File: src/rtl/mm_stage_unit_if.sv
// rtl/mm_stage_unit_if.sv - data-cache request/response bus between the memory stage and the dcache
interface mm_stage_unit_if #(
    parameter int WORD_W = 32
);
    logic              dmemREN;
    logic              dmemWEN;
    logic [WORD_W-1:0] dmemaddr;
    logic [WORD_W-1:0] dmemstore;
    logic              dhit;
    logic [WORD_W-1:0] dmemload;

    modport master (
        output dmemREN,
        output dmemWEN,
        output dmemaddr,
        output dmemstore,
        input  dhit,
        input  dmemload
    );

    modport slave (
        input  dmemREN,
        input  dmemWEN,
        input  dmemaddr,
        input  dmemstore,
        output dhit,
        output dmemload
    );
endinterface

File: src/rtl/mm_stage_unit.sv
// rtl/mm_stage_unit.sv - memory stage: consumes EX/MEM, drives dcache requests, produces registered MEM/WB
module mm_stage_unit #(
    parameter int TIMEOUT = 1024,
    parameter int WORD_W  = 32,
    parameter int REG_W   = 5
) (
    input  logic              CLK,
    input  logic              RST,
    input  logic              in_valid,
    input  logic              dRENi,
    input  logic              dWENi,
    input  logic [WORD_W-1:0] ALUOut,
    input  logic [WORD_W-1:0] store,
    input  logic [WORD_W-1:0] npc,
    input  logic [REG_W-1:0]  rd,
    input  logic              RegWEN,
    input  logic [1:0]        MemtoReg,
    input  logic              halt,
    input  logic              flush,
    mm_stage_unit_if.master   dmem,
    output logic              mm_stall,
    output logic              wb_valid,
    output logic [REG_W-1:0]  wb_rd,
    output logic              wb_RegWEN,
    output logic [WORD_W-1:0] wb_data,
    output logic              wb_halt,
    output logic              err
);
    localparam int CNT_W = (TIMEOUT > 1) ? $clog2(TIMEOUT) : 1;
    localparam logic [CNT_W-1:0] CNT_LAST = CNT_W'(TIMEOUT - 1);

    typedef enum logic [1:0] {
        IDLE   = 2'd0,
        ACCESS = 2'd1,
        HALTED = 2'd2
    } state_t;

    state_t            state;
    logic              ren_q;
    logic              wen_q;
    logic [WORD_W-1:0] h_alu;
    logic [WORD_W-1:0] h_store;
    logic [REG_W-1:0]  h_rd;
    logic              h_regwen;
    logic [1:0]        h_m2r;
    logic [CNT_W-1:0]  wait_cnt;

    assign dmem.dmemREN   = ren_q;
    assign dmem.dmemWEN   = wen_q;
    assign dmem.dmemaddr  = h_alu;
    assign dmem.dmemstore = h_store;

    always_ff @(posedge CLK) begin
        if (RST) begin
            state     <= IDLE;
            ren_q     <= 1'b0;
            wen_q     <= 1'b0;
            h_alu     <= '0;
            h_store   <= '0;
            h_rd      <= '0;
            h_regwen  <= 1'b0;
            h_m2r     <= 2'd0;
            wait_cnt  <= '0;
            mm_stall  <= 1'b0;
            wb_valid  <= 1'b0;
            wb_rd     <= '0;
            wb_RegWEN <= 1'b0;
            wb_data   <= '0;
            wb_halt   <= 1'b0;
            err       <= 1'b0;
        end else begin
            wb_valid <= 1'b0;
            case (state)
                IDLE: begin
                    if (in_valid && !flush) begin
                        // halt takes priority, so a halt-flagged memory op never reaches the cache
                        if (halt) begin
                            wb_valid  <= 1'b1;
                            wb_RegWEN <= 1'b0;
                            wb_halt   <= 1'b1;
                            state     <= HALTED;
                        end else if (dRENi || dWENi) begin
                            h_alu    <= ALUOut;
                            h_store  <= store;
                            h_rd     <= rd;
                            h_regwen <= RegWEN;
                            h_m2r    <= MemtoReg;
                            ren_q    <= !dWENi;
                            wen_q    <= dWENi;
                            mm_stall <= 1'b1;
                            wait_cnt <= '0;
                            state    <= ACCESS;
                        end else begin
                            wb_valid  <= 1'b1;
                            wb_rd     <= rd;
                            wb_RegWEN <= RegWEN;
                            wb_data   <= (MemtoReg == 2'd2) ? npc : ALUOut;
                        end
                    end
                end
                ACCESS: begin
                    // flush is deliberately not looked at here: the access is already committed
                    if (dmem.dhit) begin
                        ren_q     <= 1'b0;
                        wen_q     <= 1'b0;
                        mm_stall  <= 1'b0;
                        wait_cnt  <= '0;
                        state     <= IDLE;
                        wb_valid  <= 1'b1;
                        wb_rd     <= h_rd;
                        wb_RegWEN <= h_regwen;
                        wb_data   <= (!wen_q && h_m2r == 2'd1) ? dmem.dmemload : h_alu;
                    end else if (wait_cnt == CNT_LAST) begin
                        err <= 1'b1;
                    end else begin
                        wait_cnt <= wait_cnt + 1'b1;
                    end
                end
                HALTED: begin
                    wb_halt <= 1'b1;
                end
                default: begin
                    state <= IDLE;
                end
            endcase
        end
    end
endmodule

File: src/flat_wrapper.sv
// flat-port wrapper written by rule: the top's interface ports become plain ports
module mm_stage_unit_flat 
#(
    parameter int TIMEOUT = 1024,
    parameter int WORD_W  = 32,
    parameter int REG_W   = 5
)
  (CLK, RST, in_valid, dRENi, dWENi, ALUOut, store, npc, rd, RegWEN, MemtoReg, halt, flush, mm_stall, wb_valid, wb_rd, wb_RegWEN, wb_data, wb_halt, err, dmem_dmemREN, dmem_dmemWEN, dmem_dmemaddr, dmem_dmemstore, dmem_dhit, dmem_dmemload);
  mm_stage_unit_if #(.WORD_W(WORD_W)) dmem_i ();
  input  logic CLK;
  input  logic RST;
  input  logic in_valid;
  input  logic dRENi;
  input  logic dWENi;
  input  logic [WORD_W-1:0] ALUOut;
  input  logic [WORD_W-1:0] store;
  input  logic [WORD_W-1:0] npc;
  input  logic [REG_W-1:0] rd;
  input  logic RegWEN;
  input  logic [1:0] MemtoReg;
  input  logic halt;
  input  logic flush;
  output logic mm_stall;
  output logic wb_valid;
  output logic [REG_W-1:0] wb_rd;
  output logic wb_RegWEN;
  output logic [WORD_W-1:0] wb_data;
  output logic wb_halt;
  output logic err;
  output wire logic [$bits(dmem_i.dmemREN)-1:0] dmem_dmemREN;
  output wire logic [$bits(dmem_i.dmemWEN)-1:0] dmem_dmemWEN;
  output wire logic [$bits(dmem_i.dmemaddr)-1:0] dmem_dmemaddr;
  output wire logic [$bits(dmem_i.dmemstore)-1:0] dmem_dmemstore;
  input wire logic [$bits(dmem_i.dhit)-1:0] dmem_dhit;
  input wire logic [$bits(dmem_i.dmemload)-1:0] dmem_dmemload;
  assign dmem_dmemREN = dmem_i.dmemREN;
  assign dmem_dmemWEN = dmem_i.dmemWEN;
  assign dmem_dmemaddr = dmem_i.dmemaddr;
  assign dmem_dmemstore = dmem_i.dmemstore;
  assign dmem_i.dhit = dmem_dhit;
  assign dmem_i.dmemload = dmem_dmemload;
  mm_stage_unit #(.TIMEOUT(TIMEOUT), .WORD_W(WORD_W), .REG_W(REG_W)) u_core (.CLK(CLK), .RST(RST), .in_valid(in_valid), .dRENi(dRENi), .dWENi(dWENi), .ALUOut(ALUOut), .store(store), .npc(npc), .rd(rd), .RegWEN(RegWEN), .MemtoReg(MemtoReg), .halt(halt), .flush(flush), .dmem(dmem_i), .mm_stall(mm_stall), .wb_valid(wb_valid), .wb_rd(wb_rd), .wb_RegWEN(wb_RegWEN), .wb_data(wb_data), .wb_halt(wb_halt), .err(err));
endmodule
File: config.mk
export PLATFORM = asap7
export DESIGN_NAME = mm_stage_unit_flat
export DESIGN_NICKNAME = d
export VERILOG_FILES = /design/src/rtl/mm_stage_unit_if.sv /design/src/rtl/mm_stage_unit.sv /design/src/flat_wrapper.sv
export SDC_FILE = /design/constraint.sdc
export NUM_CORES = 1
export LEC_CHECK = 0
export ABC_AREA = 1
export BUFFER_PORTS_ARGS = -buffer_cell BUFx2_ASAP7_75t_R
export CORE_ASPECT_RATIO = 1.2
export CORE_MARGIN = 2.5
export CORE_UTILIZATION = 43
export CORNER = BC
export DETAILED_ROUTE_END_ITERATION = 10
export PLACE_DENSITY = 0.75
export SYNTH_ARGS = -nofsm -noshare
export SYNTH_HDL_FRONTEND = slang
export SYNTH_SLANG_ARGS = --single-unit
File: constraint.sdc
# times in ps, capacitances in fF
create_clock -name CLK -period 221 [get_ports CLK]
set_clock_uncertainty 10 [all_clocks]
set_input_delay 22.1 -clock CLK [delete_from_list [all_inputs] [get_ports CLK]]
set_output_delay 22.1 -clock CLK [all_outputs]
set_load 5 [all_outputs]
Word level (Yosys, flattened, before mapping):

Cells that the tools add are included.

* register bits after elaboration: 128
* output and inout bits: 108
* logic and storage cells: 100

* equality and inequality tests: 14
* multiplexer cells: 49
* reductions and logical operators: 17
* bitwise operators: 3
* $add $sub $neg: 1

Operator list (count)
* two-way mux 32 bit: 6
* one-hot mux 32 bit (2 select lines): 1
* two-way mux 10 bit: 5
* two-way mux 1 bit: 20
* two-way mux 5 bit: 4
* one-hot mux 10 bit (2 select lines): 1
* AND reduction 5 bit: 3
* one-hot mux 1 bit (2 select lines): 6
* AND reduction 4 bit: 3
* adder 10 x 1 -> 10 bit, second input constant: 1
* == test 10 bit, second input constant: 1
* one-hot mux 5 bit (2 select lines): 1
* two-way mux 2 bit: 4
* inequality test 2 bit, second input constant: 4
* inequality test 3 bit, second input constant: 2
* one-hot mux 2 bit (3 select lines): 1
* AND reduction 3 bit: 2
* == test 2 x 1 -> 1 bit, second input constant: 2
* == test 2 bit, second input constant: 2
* inequality test 2 x 1 -> 1 bit, second input constant: 2
* nonzero test 2 bit: 2
* logical NOT 1 bit: 3
* inequality test 3 x 2 -> 1 bit, second input constant: 1
* NOT 1 bit: 3
* other kinds (3): 4

Logic depth before layout (Yosys ltp):

Gate-level depths: netlist (run 1).

* depth in word-level cells: 6
* gate-level depth with buffers: 11

Worst setup path before layout (run 1):

No wires, ideal clock.

* path kind: flip-flop to flip-flop
* start point: register u_core.state[1]
* end point: register u_core.wb_data[30]
* stages on the path, launching flop included: 10
* setup time: 15.4 ps
* arrival: 188.1 ps
* path slack: 7.6 ps
* required time: 195.6 ps
* cells stage by stage: DFFHQNx1 INVx1 AO21x1 AO21x1 BUFx3 NOR2x2 BUFx12f BUFx12f OAI21x1 NOR2x2

* word-level cells in the longest chain between the ends: 3
* elaborated cells between the ends (all ways): 9

RTL lines
* start, declared: RTL line mm_stage_unit.sv:38 `state_t state;`
* start signal, assigned: RTL line mm_stage_unit.sv:55 `state <= IDLE;`
* start signal, assigned: RTL line mm_stage_unit.sv:81 `state <= HALTED;`
* start signal, assigned: RTL line mm_stage_unit.sv:92 `state <= ACCESS;`
* == test 2 x 1 -> 1 bit or logical NOT 2 bit (tied branches): RTL line mm_stage_unit.sv:73 `case (state)`
* inequality test 2 bit (no source line) (tied with other cells)
* AND reduction 5 bit (no source line)
* end signal, assigned: RTL line mm_stage_unit.sv:97 `wb_data <= (MemtoReg == 2'd2) ? npc : ALUOut;`
* end signal, assigned: RTL line mm_stage_unit.sv:112 `wb_data <= (!wen_q && h_m2r == 2'd1) ? dmem.dmemload : h_alu;`
* end, declared: RTL line mm_stage_unit.sv:25 `output logic [WORD_W-1:0] wb_data,`

Several ways; a longest one is shown, not always the timed one.
A chain may end at the register's enable or synchronous reset.

Worst setup path in the final report (run 1):

* start point: register u_core.state[1]
* end point: register u_core.wb_data[5]

The elaborated chain is that of the path after synthesis.

==> results of run 1 <==
-- through the flow --
stage / setup TNS [ps] / setup slack (ps) / total power (uW) / hold WS [ps] / util
finish: 0 / 3.627 / 3139 / 1.404 / 0.6746
global route: -6.018 / -3.008 / 3213 / 0.01330 / 0.6746
CTS: 0 / 0.2610 / 3084 / -22.55 / 0.6354
detailed placement: -0.5943 / -0.5943 / 1680 / 26.14 / 0.5301
global placement: 0 / 0.2305 / 1675 / 25.79 / 0.5301
floorplan: 0 / 7.584 / 1497 / 14.81 / -
-- sequential cells by signal, summed over array words and instances (netlist names) --
name	cells
u_core.dmem.dmemREN	1
u_core.dmem.dmemWEN	1
u_core.dmem.dmemaddr	32
u_core.dmem.dmemstore	32
u_core.err	1
u_core.h_m2r	2
u_core.h_rd	5
u_core.h_regwen	1
u_core.mm_stall	1
u_core.state	2
u_core.wait_cnt	10
u_core.wb_RegWEN	1
u_core.wb_data	32
u_core.wb_halt	1
u_core.wb_rd	5
u_core.wb_valid	1
-- worst paths after layout --
kind,from,endpoint,slack [ps]
max,u_core.state[1]$_SDFFE_PP0P_,u_core.wb_data[5]$_SDFFE_PP0P_,4
max reg2reg,u_core.state[1]$_SDFFE_PP0P_,u_core.wb_data[5]$_SDFFE_PP0P_,4
min,npc[9],u_core.wb_data[9]$_SDFFE_PP0P_,1
min reg2reg,u_core.dmem.dmemstore[28]$_SDFFE_PP0P_,u_core.dmem.dmemstore[28]$_SDFFE_PP0P_,26
-- kinds of logic after synthesis --
group,count (synthesis),synth area share
compound gates,357,0.3674
xor+xnor,4,0.005860
buf+inv,201,0.1104
flops,128,0.3409
simple gates,199,0.1754
-- worst reg2reg max path, stage by stage (launching register included) --
cell      delay [ps]
DFFHQNx2          52
BUFx6f            19
NAND2x1           14
INVx1             10
AO21x2            22
NOR2x2            16
INVx4             12
BUFx12f           21
NOR2x1            15
NOR2x1             7
BUFx2             14
-- report_power, final --
group | internal, uW | switching [uW] | leakage [uW]
combinational | 374 | 461 | 0.0741
sequential | 963 | 36.8 | 0.0211
clock | 902 | 402 | 0.00701
-- cell type report --
cell class / instances / area share
clock buffers: 28 / 0.04102
clock inverters: 4 / 0.002274
inverters: 134 / 0.03586
multi-input cells: 560 / 0.3612
flip-flops and latches: 128 / 0.2241
well taps: 126 / 0.02204
repair buffers: 674 / 0.3135
-- layer usage --
layer	share of wire	vias up
M7	0	-
M5	0.075	0
M2	0.31	5145
M3	0.49	643
M1	-	4099
M6	0	0
M4	0.12	174
-- timing repair --
item                                    4_1_cts  5_1_grt
setup buffers                                 0        8
hold endpoints to repair                    125       87
resized for setup                             0        8
hold buffers                                258      111
endpoints found under the setup margin        0       61
-- placed cells by master (no fill, tap or decap), types with 2 or more instances in the layout --
master    Yosys  final
NAND3x1       2      2
NAND2x2       1      2
OA21x2        9      9
BUFx10        0     16
BUFx3         5     34
NAND2x1      64     63
BUFx12        0      5
INVx3         2      3
OAI21x1     210    210
AOI21x1      91     91
AND2x2        4      4
INVx1       132    130
AND4x1        2      2
DFFHQNx2      0      2
BUFx16f       0      2
AND3x1        3      3
BUFx6f        4     16
NOR2x1       97     96
AO21x2        0      2
BUFx2        49    618
BUFx24        0      7
NOR2x2       23     24
BUFx4f        1      2
DFFHQNx1    128    126
XOR2x2        4      4
INVx5         0      3
AO21x1       46     44
NOR3x1        3      3
==> results.yml, run 1 <==
worst_setup_path:
  cp_max_fo: 11
  worstPathArrival_ps: 264
  critPathMaxStageDelay_ps: 52
  critical_path_class: "flip-flop to flip-flop"
  reg2regPathDepth: 10
  worst_path_most_repeated_cell: "NOR2x1"
  cp-start-kind: "flip-flop"
  cp-end-kind: "flip-flop"
  cp_cell_sequence: "BUFx6f > NAND2x1 > INVx1 > AO21x2 > NOR2x2 > INVx4 > BUFx12f > NOR2x1 > NOR2x1 > BUFx2"
  cpLargestDelayFamily: "buffers and inverters"
  cp.required_ps: 267
  cp_slowest_cell: "DFFHQNx2"
  critPathBufInv: 5
  cp_num_cells: 10
timing:
  drv_slew: 0
  period_minus_slack_ps: 217.4
  timing.fmax_mhz: 4600
  final_hold_viol_count: 0
  period_share: 0.9836
  worstMarginPinSlew_ps: 99.37
  finalSetupViolCount: 0
  slew_headroom: 0.6895
clock_tree:
  cts.clk_slew.worst_paths_ps: 11
  cts_tree: "built"
  cts-root-buf: "BUFx4"
  cts_buffers: 17
  clk_latency_ps: 62
  clock-sinks: 128
  clockBufferDepth: 2
  htree_num_levels: 4
layout:
  drive_above_1_share: 0.4954
  fin_cells: 1654
  nFillCells: 1093
  fin_nets: 1659
  n_antenna_cell: 0
  final_area_um2: 166.7
  syn2layout_area_growth_pct: 52.26
  multiInputGateArea_um2: 60.22
  seq_area_um2: 37.35
drt:
  vias: 10060
  postRouteAntennaNets: 0
  route.detailed.drc: 0
  via_per_inst: 6.083
  m4_length_um: 417
  first_pass_iters: 6
  drt_iter0_drc: 180
  wl_per_cell_um: 2.093
  m3_length_mm: 1.699
  wl_m2_mm: 1.083
  routed_wl_mm: 3.461
synthesis:
  synth.avg_cell_area_um2: 0.1232
  synth_seq_area_share: 0.3409
  synthArstFlopShare: 0
  synth.most_common_cell: "OAI21x1"
  synth_top_area_frac: 0.3409
  synth_nets: 1033
  synth_common_cells: "210 x OAI21x1, 132 x INVx1, 128 x DFFHQNx1"
  synth_area_leaders: "DFFHQNx1 34%, OAI21x1 22%, AOI21x1 9.7%, NOR2x1 7.8%, INVx1 5.3%"
  synth-seq-cells: 128
  synth_area_um2: 109.5
  ys_types: 24
  synthCells: 889
  ys.flop_type: "DFFHQNx1"
  synth_top_area_cell: "DFFHQNx1"
  yosysWarningCount: 1
power_and_ir_drop:
  p_per_area_nw_per_um2: 18830
  leakage_uw: 0.1022
  ir_drop_mv: 9.857
floorplanning:
  coreArea_um2: 247.1
  dieArea_um2: 439.8
  die_height_um: 22.48
  ios: 252
  core.rowCount: 63
  start_util: 0.4431
  dieWidth_um: 19.57
global_routing:
  grt_use_m2: 0.1608
  grtUsagem3: 0.1708
  m4_usage: 0.04622
  grt_pass1_vias: 9317
  grt_max_degree: 66
  grt_pass1_wl_mm: 4.872
  overflow: 0
  track_usage: 0.08662
  top_usage_layer: "M3"
status:
  status: "finished, final reports clean"
flow_run:
  cap_violations: 0
placement:
  postPlaceCellArea_um2: 131.0
  placed_cells_incl_taps: 1245
  io_buffers: 251
  post-dp-hpwl_mm: 2.328
  globalplace.congestion: 0.5516
hold_path:
  hp-class: "input pin to flip-flop"
  hold_path_depth: 7
Power figures use the tool's default switching activity.
==> run 2, diff against run 1 <==
--- a/config.mk
+++ b/config.mk
@@ -12,7 +12,8 @@
 export CORE_UTILIZATION = 43
 export CORNER = BC
 export DETAILED_ROUTE_END_ITERATION = 10
-export PLACE_DENSITY = 0.75
+export PLACE_DENSITY = 0.72
+export RECOVER_POWER = 50
 export SYNTH_ARGS = -nofsm -noshare
 export SYNTH_HDL_FRONTEND = slang
 export SYNTH_SLANG_ARGS = --single-unit
==> constraint.sdc (replaced) <==
# times in ps, capacitances in fF
create_clock -name CLK -period 220 [get_ports CLK]
set_clock_uncertainty 10 [all_clocks]
set_input_delay 22 -clock CLK [delete_from_list [all_inputs] [get_ports CLK]]
set_output_delay 22 -clock CLK [all_outputs]
set_load 5 [all_outputs]
==> results.yml, run 2 (synthesized netlist as in run 1, its figures left out) <==
clock_tree:
  clock-sinks: 128
  clk_latency_ps: 62
  htree_num_levels: 4
  clockBufferDepth: 2
  cts_buffers: 17
  cts_tree: "built"
  cts-root-buf: "BUFx4"
  cts.clk_slew.worst_paths_ps: 11
worst_setup_path:
  cp-end-kind: "flip-flop"
  cp_cell_sequence: "INVx1 > AO21x1 > AOI21x1 > NAND2x2 > BUFx6f > BUFx6f > OAI21x1 > BUFx2 > AOI21x1"
  cp_max_fo: 16
  cp.required_ps: 262
  worstPathArrival_ps: 255
  cp_slowest_cell: "DFFHQNx2"
  startpoint: "u_core.state[1]$_SDFFE_PP0P_"
  cp-start-kind: "flip-flop"
  critPathMaxStageDelay_ps: 48
  critPathBufInv: 4
  critical_path_class: "flip-flop to flip-flop"
  cpLargestDelayFamily: "buffers and inverters"
  r2r_start: "u_core.state[1]$_SDFFE_PP0P_"
global_routing:
  track_usage: 0.08534
  grt_pass1_vias: 9140
  grt_max_degree: 53
  overflow: 0
  grt_pass1_wl_mm: 4.805
timing:
  fin_tns_setup_ps: 0
  period_share: 0.9657
  timing.fmax_mhz: 4707
  worstMarginPinSlew_ps: 101.1
  holdWs_ps: 1.549
  period_minus_slack_ps: 212.5
  final_hold_viol_count: 0
  slew_headroom: 0.6842
  grt_setup_unrepaired: "false"
  finalSetupViolCount: 0
  drv_slew: 0
placement:
  io_buffers: 251
  post-dp-hpwl_mm: 2.322
  globalplace.congestion: 0.5468
drt:
  vias: 10080
  first_pass_iters: 4
  wl_per_cell_um: 2.049
  wl_m2_mm: 1.082
  postRouteAntennaNets: 0
  routed_wl_mm: 3.366
  m3_length_mm: 1.627
  drt_iter0_drc: 148
  m4_length_um: 413
  route.detailed.drc: 0
  via_per_inst: 6.137
power_and_ir_drop:
  switchingPower_uw: 853.0
  leakage_uw: 0.09770
  p_comb_frac: 0.300
  p_per_area_nw_per_um2: 16960
  seqPwrFrac: 0.364
  clock_power_share: 0.337
  total_power_uw: 2765
  ir_drop_mv: 7.492
  switching_share: 0.3085
  p_int_uw: 1912
layout:
  fin_nets: 1649
  syn2layout_area_growth_pct: 48.86
  final_cell_mix: "629 x BUFx2, 210 x OAI21x1, 131 x INVx1, 127 x DFFHQNx1, 96 x NOR2x1"
  nFillCells: 1171
  layout_commonest_cell: "BUFx2"
  n_antenna_cell: 0
  drive_above_1_share: 0.4891
floorplanning:
  dieArea_um2: 439.8
  core.rowCount: 63
  dieWidth_um: 19.57
  coreArea_um2: 247.1
  ios: 252
  start_util: 0.4431
  die_height_um: 22.48
status:
  status: "finished, final reports clean"
flow_run:
  cap_violations: 0
hold_path:
  worstHoldStart: "npc[8]"
  hp-class: "input pin to flip-flop"
[run 2: stage by stage]
step | cell area [um^2] | worst slack (ps) | utilization | std cells
5_1_grt | 163.0 | 2.516 | 0.6596 | 1643
3_3_place_gp | 130.3 | 12.83 | 0.5274 | 1236
6_report | 163.0 | 7.549 | 0.6596 | 1643
3_5_place_dp | 130.3 | 12.04 | 0.5274 | 1236
4_1_cts | 153.8 | 3.883 | 0.6225 | 1522
2_1_floorplan | 109.5 | 6.584 | - | 889
[run 2: per-layer routing]
metal | vias up | part of all wire | track usage
M1 | 4078 | - | -
M2 | 5219 | 0.32 | 0.1584
M3 | 621 | 0.48 | 0.1695
M4 | 165 | 0.12 | 0.04622
M5 | 0 | 0.072 | 0.04465
M6 | 0 | 0 | 0
M7 | - | 0 | 0
[run 2: final timing paths]
| kind | endpoint | slack (ps) | cells after the start |
|---|---|---|---|
| setup / recovery | u_core.dmem.dmemstore[3]$_SDFFE_PP0P_ | 8 | 9 |
| hold / removal | u_core.wb_data[8]$_SDFFE_PP0P_ | 2 | 7 |
| setup reg to reg | u_core.dmem.dmemstore[3]$_SDFFE_PP0P_ | 8 | 9 |
| hold reg to reg | u_core.dmem.dmemaddr[17]$_SDFFE_PP0P_ | 26 | 1 |
[run 2: worst reg2reg max path: cells and delay by family, from the launching register on]
kind	cells	stage delay, ps
AO/OA/AOI/OAI	4	56
AND/OR/NAND/NOR	1	18
flip-flops	1	48
buffers and inverters	4	71
[run 2: cell type report]
type,instances,area (um^2),area share
multi-input combinational,560,60.19,0.3693
timing repair buffer,664,50.90,0.3123
sequential,128,37.34,0.2291
inverter,134,5.949,0.03650
clock buffer,28,4.709,0.02890
tap,126,3.674,0.02254
clock inverter,3,0.2187,0.001342
[run 2: what timing repair did]
item                                    4_1_cts  5_1_grt
setup buffers                                 0        2
resized for setup                             0        2
hold buffers                                255      118
endpoints found under the hold margin       125       89
endpoints found under the setup margin        0       54
[run 2: power by group through the flow]
stage,logic (uW),clock network (uW),registers (uW)
after CTS,763,946,1000
after global routing,864,974,1010
after floorplan,477,0,1030
after global placement,649,0,1030
after detailed placement,653,0,1030
final,829,930,1010
==> run 3, diff against run 2 <==
--- a/config.mk
+++ b/config.mk
@@ -14,6 +14,7 @@
 export DETAILED_ROUTE_END_ITERATION = 10
 export PLACE_DENSITY = 0.72
 export RECOVER_POWER = 50
+export SLEW_MARGIN = 20
 export SYNTH_ARGS = -nofsm -noshare
 export SYNTH_HDL_FRONTEND = slang
 export SYNTH_SLANG_ARGS = --single-unit
==> constraint.sdc (replaced) <==
# times in ps, capacitances in fF
create_clock -name CLK -period 260 [get_ports CLK]
set_clock_uncertainty 10 [all_clocks]
set_input_delay 26 -clock CLK [delete_from_list [all_inputs] [get_ports CLK]]
set_output_delay 26 -clock CLK [all_outputs]
set_load 5 [all_outputs]
==> results.yml, run 3 (synthesized netlist as in run 1, its figures left out) <==
timing:
  finalSetupViolCount: 0
  drv_slew: 0
  holdWs_ps: 1.204
  fin_tns_setup_ps: 0
  period_share: 0.9644
  worstMarginPinSlew_ps: 116.3
  slew_headroom: 0.6365
  period_minus_slack_ps: 250.8
  grt_setup_unrepaired: "false"
  final_hold_viol_count: 0
  timing.fmax_mhz: 3988
placement:
  postPlaceCellArea_um2: 129.4
  io_buffers: 251
  globalplace.congestion: 0.5468
  post-dp-hpwl_mm: 2.299
worst_setup_path:
  worstPathArrival_ps: 289
  cp.required_ps: 298
  cp-start-kind: "flip-flop"
  cp_max_fo: 23
  critical_path_class: "flip-flop to flip-flop"
  cp-end-kind: "flip-flop"
drt:
  via_per_inst: 6.059
  postRouteAntennaNets: 0
  drt_iter0_drc: 152
  routed_wl_mm: 3.232
  route.detailed.drc: 0
  vias: 9780
  wl_per_cell_um: 2.002
  first_pass_iters: 4
layout:
  layout_commonest_cell: "BUFx2"
  fin_nets: 1619
  final_cell_mix: "603 x BUFx2, 210 x OAI21x1, 131 x INVx1, 126 x DFFHQNx1, 96 x NOR2x1"
  final_area_um2: 161.3
  seq_area_um2: 37.35
  drive_above_1_share: 0.4798
  nFillCells: 1237
  syn2layout_area_growth_pct: 47.29
  utilization: 0.6526
  multiInputGateArea_um2: 60.19
  n_antenna_cell: 0
power_and_ir_drop:
  p_per_area_nw_per_um2: 15300
  ir_drop_mv: 6.161
  leakage_uw: 0.09587
  total_power_uw: 2468
clock_tree:
  clk_latency_ps: 64
  htree_num_levels: 4
  cts.clk_slew.worst_paths_ps: 14
  cts-root-buf: "BUFx4"
  clock-sinks: 128
  clockBufferDepth: 2
  cts_buffers: 17
  cts_tree: "built"
hold_path:
  hp-class: "input pin to flip-flop"
global_routing:
  m4_usage: 0.05133
  grt_pass1_vias: 9091
  track_usage: 0.08560
  grt_pass1_wl_mm: 4.812
  grt_max_degree: 66
  overflow: 0
  grt_use_m2: 0.1563
  top_usage_layer: "M3"
  grtUsagem3: 0.1748
floorplanning:
  ios: 252
  core.rowCount: 63
  start_util: 0.4431
  coreArea_um2: 247.1
  die_height_um: 22.48
  dieArea_um2: 439.8
  dieWidth_um: 19.57
status:
  status: "finished, final reports clean"
flow_run:
  cap_violations: 0
[run 3: cell count changes in the layout (fill, tap and decap cells not counted)]
cell / previous run / this run
BUFx10: 17 / 16
BUFx12: 2 / 0
BUFx16f: 1 / 0
BUFx2: 629 / 603
BUFx24: 2 / 5
BUFx3: 20 / 19
BUFx4f: 5 / 2
BUFx6f: 15 / 10
CKINVDCx5p33: 0 / 1
DFFHQNx1: 127 / 126
DFFHQNx2: 1 / 2
INVx5: 0 / 1
INVx6: 0 / 5
[run 3: critical path, cell delays in order (launching register included)]
cell and delay [ps]:
DFFHQNx2 49, INVx1 18, AO21x1 19, AOI21x1 17, NAND2x2 18, BUFx2 46, OAI21x1 13, BUFx2 18
AOI21x1 9
[run 3: report_power, final]
group	switching [uW]	total [uW]	internal (uW)
logic	383	689	306
clock network	365	929	564
registers	31.6	850	818
[run 3: layout make-up]
| class | count | area share |
|---|---|---|
| timing repair buffer | 634 | 0.2974 |
| inverter | 134 | 0.03689 |
| clock inverter | 10 | 0.007595 |
| multi-input combinational | 560 | 0.3732 |
| sequential | 128 | 0.2316 |
| clock buffer | 22 | 0.03047 |
| tap | 126 | 0.02278 |
[run 3: metrics by stage]
| step | setup slack, ps | std cells |
|---|---|---|
| 2_1_floorplan | 46.58 | 889 |
| 3_3_place_gp | 33.65 | 1229 |
| 3_5_place_dp | 31.17 | 1229 |
| 4_1_cts | 6.913 | 1514 |
| 5_1_grt | 2.151 | 1614 |
| 6_report | 9.249 | 1614 |
[run 3: metal layers]
layer / part of all wire / wire, um
M7: 0 / 0
M6: 0 / 0
M5: 0.064 / 208
M4: 0.12 / 401
M3: 0.48 / 1564
M2: 0.33 / 1057
[run 3: final timing paths]
kind | from | end | slack (ps) | depth (start not counted)
worst max register to register | u_core.state[1]$_SDFFE_PP0P_ | u_core.dmem.dmemaddr[20]$_SDFFE_PP0P_ | 9 | 8
worst max-delay path | u_core.state[1]$_SDFFE_PP0P_ | u_core.dmem.dmemaddr[20]$_SDFFE_PP0P_ | 9 | 8
worst min-delay path | in_valid | u_core.state[1]$_SDFFE_PP0P_ | 1 | 4
worst min register to register | u_core.dmem.dmemaddr[22]$_SDFFE_PP0P_ | u_core.dmem.dmemaddr[22]$_SDFFE_PP0P_ | 26 | 1
[run 3: timing repair]
action                                 4_1_cts  5_1_grt
hold buffers                               253       96
resized for setup                            0        2
endpoints found under the hold margin      126       51
setup endpoints to repair                    0       19
setup buffers                                0        4
